File: src/rtl/fetch_pkg.sv
// Shared fetch front-end types: FSM states, IF/ID bundle, defaults.
// Imported by the fetch redirect unit and its hold buffer.
package fetch_pkg;

   localparam int XLEN = 32;

   localparam logic [XLEN-1:0] RESET_PC_DEF = 32'h0000_0000;
   localparam logic [XLEN-1:0] PC_STEP_DEF  = 32'd4;

   typedef enum logic [1:0] {
      S_RESET,
      S_REQ,
      S_DRAIN,
      S_HOLD
   } state_t;

   typedef struct packed {
      logic [XLEN-1:0] instr;
      logic [XLEN-1:0] pc;
      logic            valid;
   } if_id_t;

endpackage

File: src/rtl/fetch_hold_buf.sv
// One-entry instr+pc buffer that catches a fetch response
// arriving while the IF/ID register is stalled.
module fetch_hold_buf
   import fetch_pkg::*;
(
   input  logic            clk,
   input  logic            rst,
   input  logic            wr_i,
   input  logic [XLEN-1:0] wr_instr_i,
   input  logic [XLEN-1:0] wr_pc_i,
   input  logic            clr_i,
   output logic [XLEN-1:0] rd_instr_o,
   output logic [XLEN-1:0] rd_pc_o,
   output logic            full_o
);

   logic            full_q;
   logic [XLEN-1:0] instr_q;
   logic [XLEN-1:0] pc_q;

   always_ff @(posedge clk) begin
      if (rst) begin
         full_q  <= 1'b0;
         instr_q <= '0;
         pc_q    <= '0;
      end else if (clr_i) begin
         full_q  <= 1'b0;
      end else if (wr_i) begin
         full_q  <= 1'b1;
         instr_q <= wr_instr_i;
         pc_q    <= wr_pc_i;
      end
   end

   assign rd_instr_o = instr_q;
   assign rd_pc_o    = pc_q;
   assign full_o     = full_q;

endmodule

File: src/rtl/fetch_redirect_unit.sv
// Fetch front end: PC, imem req/ack, branch redirect with
// drain of stale responses, and stall hold into IF/ID.
module fetch_redirect_unit
   import fetch_pkg::*;
#(
   parameter logic [XLEN-1:0] RESET_PC = RESET_PC_DEF,
   parameter logic [XLEN-1:0] PC_STEP  = PC_STEP_DEF
) (
   input  logic            clk,
   input  logic            rst,
   input  logic            br,
   input  logic [XLEN-1:0] br_pc,
   input  logic            stall,
   output logic            imem_req,
   output logic [XLEN-1:0] imem_addr,
   input  logic [XLEN-1:0] imem_rdata,
   input  logic            imem_ack,
   output logic [XLEN-1:0] if_id_instr,
   output logic [XLEN-1:0] if_id_pc,
   output logic            if_id_valid
);

   state_t          state_q, state_d;
   logic [XLEN-1:0] pc_q, pc_d;
   logic [XLEN-1:0] redir_q, redir_d;
   if_id_t          ifid_q, ifid_d;

   logic            buf_wr, buf_clr, buf_full;
   logic [XLEN-1:0] buf_instr, buf_pc;
   logic            load;
   if_id_t          load_v;

   fetch_hold_buf u_hold (
      .clk        (clk),
      .rst        (rst),
      .wr_i       (buf_wr),
      .wr_instr_i (imem_rdata),
      .wr_pc_i    (pc_q),
      .clr_i      (buf_clr),
      .rd_instr_o (buf_instr),
      .rd_pc_o    (buf_pc),
      .full_o     (buf_full)
   );

   always_ff @(posedge clk) begin
      if (rst) begin
         state_q <= S_RESET;
         pc_q    <= RESET_PC;
         redir_q <= '0;
         ifid_q  <= '0;
      end else begin
         state_q <= state_d;
         pc_q    <= pc_d;
         redir_q <= redir_d;
         ifid_q  <= ifid_d;
      end
   end

   always_comb begin
      state_d = state_q;
      pc_d    = pc_q;
      redir_d = redir_q;
      buf_wr  = 1'b0;
      buf_clr = 1'b0;
      load    = 1'b0;
      load_v  = '0;
      unique case (state_q)
         S_RESET: state_d = S_REQ;
         S_REQ: begin
            if (imem_ack) begin
               if (br) begin
                  pc_d = br_pc;
               end else begin
                  pc_d = pc_q + PC_STEP;
                  if (stall) begin
                     buf_wr  = 1'b1;
                     state_d = S_HOLD;
                  end else begin
                     load         = 1'b1;
                     load_v.instr = imem_rdata;
                     load_v.pc    = pc_q;
                     load_v.valid = 1'b1;
                  end
               end
            end else if (br) begin
               // keep pc_q so the outstanding address stays stable
               redir_d = br_pc;
               state_d = S_DRAIN;
            end
         end
         S_DRAIN: begin
            if (br) redir_d = br_pc;
            if (imem_ack) begin
               pc_d    = br ? br_pc : redir_q;
               state_d = S_REQ;
            end
         end
         S_HOLD: begin
            if (br) begin
               buf_clr = 1'b1;
               pc_d    = br_pc;
               state_d = S_REQ;
            end else if (!stall) begin
               buf_clr      = 1'b1;
               state_d      = S_REQ;
               load         = buf_full;
               load_v.instr = buf_instr;
               load_v.pc    = buf_pc;
               load_v.valid = 1'b1;
            end
         end
         default: state_d = S_RESET;
      endcase

      if (br) begin
         ifid_d = '0;
      end else if (stall) begin
         ifid_d = ifid_q;
      end else if (load) begin
         ifid_d = load_v;
      end else begin
         ifid_d       = ifid_q;
         ifid_d.valid = 1'b0;
      end
   end

   assign imem_req    = (state_q == S_REQ) || (state_q == S_DRAIN);
   assign imem_addr   = pc_q;
   assign if_id_instr = ifid_q.instr;
   assign if_id_pc    = ifid_q.pc;
   assign if_id_valid = ifid_q.valid;

endmodule

File: config.mk
export PLATFORM = ihp-sg13g2
export DESIGN_NAME = fetch_redirect_unit
export DESIGN_NICKNAME = d
export VERILOG_FILES = /design/src/rtl/fetch_pkg.sv /design/src/rtl/fetch_hold_buf.sv /design/src/rtl/fetch_redirect_unit.sv
export SDC_FILE = /design/constraint.sdc
export NUM_CORES = 1
export LEC_CHECK = 0
export BUFFER_PORTS_ARGS = -buffer_cell sg13g2_buf_2
export CAP_MARGIN = 20
export CORE_MARGIN = 22
export CORE_UTILIZATION = 30
export CTS_CLUSTER_SIZE = 4
export DETAILED_ROUTE_END_ITERATION = 10
export PLACE_DENSITY_LB_ADDON = 0.12
export SLEW_MARGIN = 10
export SYNTH_ARGS = -nofsm -noshare
export SYNTH_HDL_FRONTEND = slang
export SYNTH_SLANG_ARGS = --single-unit
File: constraint.sdc
create_clock -name clk -period 1.83 [get_ports clk]
set_clock_uncertainty 0.2 [all_clocks]
set_input_delay 0.2745 -clock clk [delete_from_list [all_inputs] [get_ports clk]]
set_output_delay 0.2745 -clock clk [all_outputs]
set_load 0.01 [all_outputs]
### Word level (Yosys, flattened, before mapping)

Index checks and enable logic that the tools add are counted.

* bits of input ports: 69
* bits in registers: 196
* output and inout bits: 98
* word-level logic and storage cells: 65

* mux-type cells: 31
* bitwise logic cells: 2
* add/subtract/negate cells: 1
* reduce and logical (&&, ||, !) cells: 11
* equal/unequal tests: 11

Operators with widths (number)
* 32-bit 2-to-1 mux: 6
* 65-bit case mux with 2 select lines: 1
* 32-bit case mux with 3 select lines: 1
* 65-bit 2-to-1 mux: 1
* 32-bit case mux with 2 select lines: 1
* 32-bit by 3-bit adder with 32-bit output, second input constant: 1
* 2-bit 2-to-1 mux: 7
* 1-bit 2-to-1 mux: 12
* 3-bit != test, second input constant: 4
* 2-bit != test, second input constant: 4
* 2-bit case mux with 4 select lines: 1
* 2-bit AND reduction: 3
* 5-bit AND reduction: 1
* 2-bit equality test, second input constant: 2
* 4-bit AND reduction: 1
* 2-bit OR reduction: 2
* 3-bit nonzero test: 1
* 2-bit by 1-bit equality test with 1-bit output, second input constant: 1
* 2-bit logical NOT: 1
* 1-bit NOT: 2
* 1-bit case mux with 2 select lines: 1
* 2-bit nonzero test: 1
* 1-bit logical OR: 1

### Depth between registers and ports, before layout

Gate-level depths: netlist of run 1.

* word-level depth: 5
* gate-level depth with buffers: 10
* gate-level depth less buffers: 5

### Modules after synthesis

Synthesis of run 1 repeated with hierarchy kept, for this count alone.

* cell total of the unflattened synthesis: 1172
* area total of the unflattened synthesis: 19551.3 um^2

Modules (own cells, without submodules)
* fetch_redirect_unit: area an instance 13538.4 um^2, instances 1, cells an instance 889, seq. area each 6417.5 um^2
* fetch_hold_buf: area an instance 6012.9 um^2, instances 1, cells an instance 283, seq. area each 3184.3 um^2

### Worst setup path before layout of run 1

Ideal clock, no wire load.

* path kind: register to register
* start: reg pc_q[3], in the netlist imem_addr[3]
* end: reg pc_q[30], in the netlist imem_addr[30]
* stages on the path, launching flop included: 8
* data required time: 1.505 ns
* clock period less this slack: 1.478 ns
* path buffers: 2
* library setup time: 0.125 ns
* arrival time: 1.153 ns
* path slack: 0.352 ns
* cell sequence: dfrbpq_1 buf_8 and4_2 buf_8 nand3_1 nor3_2 mux2_1 a21oi_2

* longest elaborated chain between the ends: 4

Ends and longest elaborated chain
* start: declaration: RTL line fetch_redirect_unit.sv:24 `logic [XLEN-1:0] pc_q, pc_d;`
* start signal: assignment: RTL line fetch_redirect_unit.sv:53 `pc_q <= pc_d;`
* 32-bit by 3-bit adder with 32-bit output: RTL line fetch_redirect_unit.sv:74 `pc_d = pc_q + PC_STEP;`
* 32-bit 2-to-1 mux: RTL line fetch_redirect_unit.sv:71 `if (br) begin`
* 32-bit 2-to-1 mux: RTL line fetch_redirect_unit.sv:70 `if (imem_ack) begin`
* 32-bit case mux with 3 select lines: RTL line fetch_redirect_unit.sv:67 `unique case (state_q)`

No other way between the ends. The select of a mux whose other input is x is not followed.
A chain may end at the register's enable or synchronous reset.

### Worst setup path after layout of run 1

* start: reg pc_q[4], in the netlist imem_addr[4]
* end: reg pc_q[19], in the netlist imem_addr[19]

Same word-level chain as after synthesis.

==> flow_summary_export.csv, run 1 <==
group,metric,value,unit
outcome,outcome,"finished with violations",
outcome,violations,"fanout limit",
drt,wl,47900,um
drt,via_per_inst,5.56,
clock_tree,cts_tree,"done",
final_layout,layout-drive-gt1-share,14.9,%
worst_setup_path,crit_required,1.88,ns
synthesis,ys_ff_latch,196,
worst_setup_path,r2r_start,"imem_addr[4]",
placed_design,io_buffers,166,
clock_tree,cts.sinks,196,
hold_path,hold_path_depth,3,
timing,max_freq,592,MHz
timing,finalMaxSlewViolations,0,
clock_tree,postCtsSetupBuffers,0,
timing,whs,0.0301,ns
synthesis,synth_common_cells,"236 x nand2_1, 196 x dfrbpq_1, 127 x a21oi_1",
clock_tree,cts_htree_levels,5,
global_routing,grt_start_max_net_pins,17,
worst_setup_path,arrival,1.74,ns
synthesis,synthCells,1196,
power,powerDensity,440,nW/um2
drt,wl_metal4,388,um
timing,drv_fanout,1,
global_routing,grt_pass1_wl,73500,um
floorplanning,start_util,30.3,%
drt,routedWlPerCell,27.5,um
worst_setup_path,reg2regPathDepth,6,
drt,metal3_length,23400,um
worst_setup_path,regToRegSetupSlack,0.14,ns
hold_path,hold_path_class,"in2reg",
synthesis,ys.flop_type,"dfrbpq_1",
timing,setup_tns,0,ns
global_routing,grt_usage,7.20,%
final_layout,fin_util,39.5,%
global_routing,overflow,0,
hold_path,hold_end,"imem_addr[30]",
final_layout,nets,1809,
run,maxCapViolCount,0,
worst_setup_path,critPathKind,"reg2reg",
final_layout,syn_to_final_growth,30.3,%
worst_setup_path,crit_start,"imem_addr[4]",
placed_design,post-dp-hpwl,38600,um
drt,antenna_left,0,
power,ir_worst_vdd,5740,uV
floorplanning,rows,66,
power,leakage,2480,nW
clock_tree,clock_latency,0.38,ns
synthesis,syn_avg_cell_area,15.9,um2
drt,drc,0,
synthesis,synth.distinct_cells,36,
placed_design,gp_congestion,0.532,
floorplanning,core_area,62700,um2
floorplanning,die_x,296,um
clock_tree,cts_root_buffer,"buf_8",
worst_setup_path,reg2reg_to,"imem_addr[19]",
clock_tree,cts-buffers-inserted,49,
drt,highest_layer,"Metal4",
power,power,10.9,mW
worst_setup_path,worstPathMaxFanout,7,
synthesis,synth.most_common_cell,"nand2_1",
timing,setup_viol,0,
timing,hold_violations,0,
drt,via_count,9678,
floorplanning,taps,0,
hold_path,hp-start,"rst",
clock_tree,cts_buffer_depth,3,
worst_setup_path,crit_path_start_kind,"flip-flop",
floorplanning,dieArea,87400,um2
timing,fin_crit_sh,92.3,%
synthesis,synthTopCellsByArea,"dfrbpq_1 51%, nand2_1 9.0%, a21oi_1 6.1%",
drt,wl_metal2,24100,um
drt,drt-initial-drc-count,387,
timing,worstMarginPinSlew,0.293,ns
timing,slew_headroom,88.3,%
global_routing,antenna_found_initial,0,
floorplanning,num_io_pins,167,
global_routing,grt_pass1_vias,10600,
synthesis,synth_top_area_cell,"dfrbpq_1",
synthesis,syn_area,19000,um2
synthesis,ys_warn_count,1,
synthesis,yosysTopAreaCellShare,50.5,%
final_layout,n_antenna_cell,0,
synthesis,seq_area_frac_synth,50.5,%
timing,rsz0062_at_grt,"no",
floorplanning,fp.dieH,296,um
clock_tree,clk_pin_slew,0.03,ns
drt,dr.pass1.iters,4,
worst_setup_path,worstSetupEndpointType,"flip-flop",
timing,period_needed,1.69,ns
[routing by layer]
layer   vias to the layer above  GRT usage, %
Metal1                     5219             -
Metal2                     4391          16.2
Metal3                       68          12.9
Metal4                        0             0
Metal5                        -             0
[stage by stage]
step,std cells,setup WS (ns),cell area [um2]
2_1_floorplan,1391,0.352,20400
3_3_place_gp,1623,0.0820,22200
3_5_place_dp,1623,0.0895,22200
4_1_cts,1742,0.0854,24800
5_1_grt,1742,0.0185,24800
6_report,1742,0.142,24800
[what timing repair did]
| action | in CTS | in global routing |
|---|---|---|
| resized for setup | 0 | 2 |
| setup endpoints to repair | 0 | 2 |
| hold buffers | 66 | 0 |
| endpoints found under the hold margin | 106 | 0 |
[cell families after synthesis]
| group | Yosys count | share of synthesized area [%] |
|---|---|---|
| AOI/OAI and AO/OA | 291 | 16.6 |
| xor gates and xnor gates | 3 | 0.229 |
| buffers and inverters | 163 | 8.14 |
| DFF | 196 | 50.5 |
| muxes | 14 | 1.34 |
| other | 1 | 0.0382 |
| and+or+nand+nor | 528 | 23.1 |
[sequential cells by signal, summed over array words and instances (netlist names)]
signal,count
if_id_instr,32
if_id_pc,32
if_id_valid,1
imem_addr,32
redir_q,32
state_q,2
u_hold.full_o,1
u_hold.rd_instr_o,32
u_hold.rd_pc_o,32
[final cells by class]
cell class              count  area, um2
flip-flops and latches    196       9600
fillers                  4041      38000
repair buffers            429       4190
inverters                  32        176
tie cells                 196       1420
clock buffers              49       1500
clock inverters             4       21.8
multi-input cells         836       7850
[critical path: stages (launching register included)]
cell	delay, ns
dfrbpq_1	0.25
and4_2	0.29
nand3_1	0.17
buf_2	0.17
nor4_1	0.22
mux2_1	0.22
o21ai_1	0.04
[how the worst max path moves through the flow]
| stage | end | cells after the start | slack [ns] |
|---|---|---|---|
| finish | imem_addr[19] | 6 | 0.14 |
| global route | imem_addr[25] | 7 | 0.02 |
| CTS | imem_addr[19] | 6 | 0.09 |
| detailed placement | imem_addr[19] | 6 | 0.09 |
| global placement | imem_addr[19] | 6 | 0.08 |
| floorplan | imem_addr[30] | 7 | 0.35 |
[power by group]
part           internal, mW  switching, mW  total (mW)
clock network          2.60           1.36        3.97
logic                 0.372          0.517       0.889
registers              5.97         0.0667        6.03
[cell usage in the layout (no fill, tap or decap), types with 51 or more instances in the layout]
master           n
nand2_1        236
dfrbpq_1       196
tiehi          196
buf_2          188
buf_1          164
a21oi_1        127
nor3_1          86
nor2_1          84
a221oi_1        77
dlygate4sd3_1   66
o21ai_1         51
No activity file was read; power rests on OpenSTA's default activity.
==> run 2, diff against run 1 <==
CORE_ASPECT_RATIO = 0.9   (was not set)
SYNTH_HIERARCHICAL = 1   (was not set)
==> flow_summary_export.csv, run 2 <==
group,metric,value,unit
outcome,outcome,"finished with violations",
outcome,violations,"fanout limit",
global_routing,antenna_found_initial,0,
synthesis,syn_avg_cell_area,16.7,um2
synthesis,synthTopCellsByArea,"dfrbpq_1 49%, mux2_1 7.1%, a221oi_1 6.2%",
synthesis,synth_top_area_cell,"dfrbpq_1",
timing,finalMaxSlewViolations,0,
power,comb_power_share,8.9,%
synthesis,ys_warn_count,4,
synthesis,seq_area_frac_synth,49.1,%
worst_setup_path,cp_common_cell,"buf_2",
worst_setup_path,regToRegSetupSlack,0.14,ns
clock_tree,cts_root_buffer,"buf_8",
power,clkPwrFrac,36.4,%
hold_path,hold_end,"u_hold/full_o",
timing,max_freq,586,MHz
placed_design,post-dp-hpwl,39600,um
placed_design,placed_cells,1627,
drt,via_per_inst,5.54,
power,netSwitchingFraction,18.3,%
timing,rsz0062_at_grt,"no",
placed_design,gp_congestion,0.511,
worst_setup_path,cp_num_buf_inv,4,
worst_setup_path,crit_path_cell_trace,"buf_2 > buf_2 > xor2_1 > buf_1 > buf_2",
final_layout,fin_util,40.1,%
synthesis,syn_area,19600,um2
worst_setup_path,arrival,1.23,ns
timing,final.setup.worst_slack,0.122,ns
global_routing,grt_usage,7.36,%
clock_tree,cts_htree_levels,5,
worst_setup_path,worstSetupEndpointType,"output pin",
floorplanning,core_area,64000,um2
clock_tree,cts.sinks,196,
hold_path,hp-start,"imem_ack",
synthesis,synth.most_common_cell,"dfrbpq_1",
drt,via_count,9676,
drt,drt-initial-drc-count,384,
placed_design,io_buffers,166,
worst_setup_path,max_stage_delay,0.21,ns
synthesis,ys.flop_type,"dfrbpq_1",
worst_setup_path,reg2reg_to,"imem_addr[25]",
synthesis,synth_comb_area_leader,"simple AND/OR/NAND/NOR gates",
drt,wl,50000,um
clock_tree,cts-buffers-inserted,49,
timing,worstMarginPinSlew,0.334,ns
drt,dr.pass1.iters,4,
synthesis,synth.distinct_cells,33,
worst_setup_path,worstPathMaxFanout,8,
final_layout,final_common_cell,"buf_2",
synthesis,synth_simple_gate_area_share,22.5,%
timing,period_needed,1.71,ns
drt,drc,0,
floorplanning,fp.dieH,286,um
worst_setup_path,r2r_start,"imem_addr[4]",
worst_setup_path,path_delay_family,"buffers and inverters",
power,seqPwrFrac,54.7,%
final_layout,n_antenna_cell,0,
drt,routedWlPerCell,28.6,um
worst_setup_path,reg2regPathDepth,6,
floorplanning,num_io_pins,167,
power,p_switching,2.02,mW
synthesis,synth_common_cells,"196 x dfrbpq_1, 134 x nor2b_1, 99 x nor2_1",
timing,whs,0.0590,ns
timing,drv_fanout,1,
global_routing,grt_pass1_vias,10600,
floorplanning,die_x,313,um
worst_setup_path,crit_path_start_kind,"flip-flop",
final_layout,syn_to_final_growth,31.3,%
synthesis,yosysTopAreaCellShare,49.1,%
timing,hold_violations,0,
synthesis,synth_mux_area_share,7.05,%
global_routing,grt_pass1_wl,75600,um
power,p_int,9.01,mW
floorplanning,rows,63,
clock_tree,clock_latency,0.38,ns
final_layout,layout_common_cells,"200 x buf_2, 196 x dfrbpq_1, 196 x tiehi",
synthesis,synth_xor_xnor_area_share,0.371,%
hold_path,hold_path_depth,5,
global_routing,grt_start_max_net_pins,17,
timing,slew_headroom,86.7,%
synthesis,synthCells,1172,
worst_setup_path,critPathKind,"reg2out",
timing,fin_crit_sh,93.3,%
final_layout,layout-drive-gt1-share,15.5,%
synthesis,ys_ff_latch,196,
hold_path,hold_path_class,"in2reg",
synthesis,synth-compound-area-share,13.7,%
final_layout,nets,1813,
power,ir_worst_vdd,10700,uV
power,leakage,2520,nW
worst_setup_path,slowest_stage,"dfrbpq_1",
timing,setup_tns,0,ns
power,powerDensity,429,nW/um2
floorplanning,start_util,30.5,%
global_routing,overflow,0,
floorplanning,taps,0,
placed_design,place_ws,0.0637,ns
worst_setup_path,crit_required,1.36,ns
run,maxCapViolCount,0,
final_layout,instances_no_fill,1746,
drt,antenna_left,0,
clock_tree,cts_buffer_depth,3,
clock_tree,cts_tree,"done",
timing,setup_viol,0,
floorplanning,dieArea,89600,um2
clock_tree,clk_pin_slew,0.03,ns
-- run 2: power by group through the flow --
stage / Sequential [mW] / Clock [mW] / Combinational (mW)
4_1_cts: 6.03 / 4.09 / 0.993
3_3_place_gp: 6.08 / 0 / 0.900
3_5_place_dp: 6.08 / 0 / 0.902
5_1_grt: 6.03 / 4.27 / 1.10
2_1_floorplan: 6.08 / 0 / 0.515
6_report: 6.03 / 4.02 / 0.983
-- run 2: cell type report --
class	count	area [um2]
clock buffer	49	1500
clock inverter	4	21.8
fill	4064	38300
inverter	28	152
multi-input combinational	825	8530
sequential	196	9600
tie	196	1420
timing repair buffer	448	4450
-- run 2: how the worst max path moves through the flow --
stage / end / slack [ns] / start / cells after the start
floorplan: u_hold/rd_pc_o[10] / 0.13 / br / 10
global placement: imem_addr[12] / 0.11 / imem_ack / 9
detailed placement: imem_addr[27] / 0.06 / imem_ack / 11
CTS: imem_req / 0.08 / state_q[0] / 5
global route: imem_addr[25] / 0.001 / imem_addr[4] / 6
finish: imem_req / 0.12 / state_q[0] / 5
-- run 2: per-stage QoR --
stage | instance area, um2 | power, mW
floorplan | 21000 | 6.60
global placement | 23100 | 6.98
detailed placement | 23100 | 6.99
CTS | 25700 | 11.1
global route | 25700 | 11.4
finish | 25700 | 11.0
-- run 2: tightest hold or removal path: cells and delay by family --
family	cells	cell delay, ns
AND/OR/NAND/NOR	4	0.25
buffers and inverters	1	0.07
-- run 2: timing repair --
action                                 4_1_cts  5_1_grt
endpoints found under the hold margin      107        0
resized for setup                            0        0
hold buffers                                66        0
setup endpoints to repair                    0        0
setup buffers                                0        0
-- run 2: layer usage --
metal   GRT usage [%]  vias to the layer above  routed length, um
Metal1              -                     5238                  -
Metal2           16.3                     4338              24400
Metal3           13.4                      100              24900
Metal4              0                        0                760
Metal5              0                        -                  0
-- run 2: kinds of logic after synthesis --
group | after synthesis
other | 2
XOR/XNOR | 5
AND/OR/NAND/NOR | 509
multiplexers | 76
AO/OA/AOI/OAI | 235
flip-flops | 196
buffers and inverters | 149
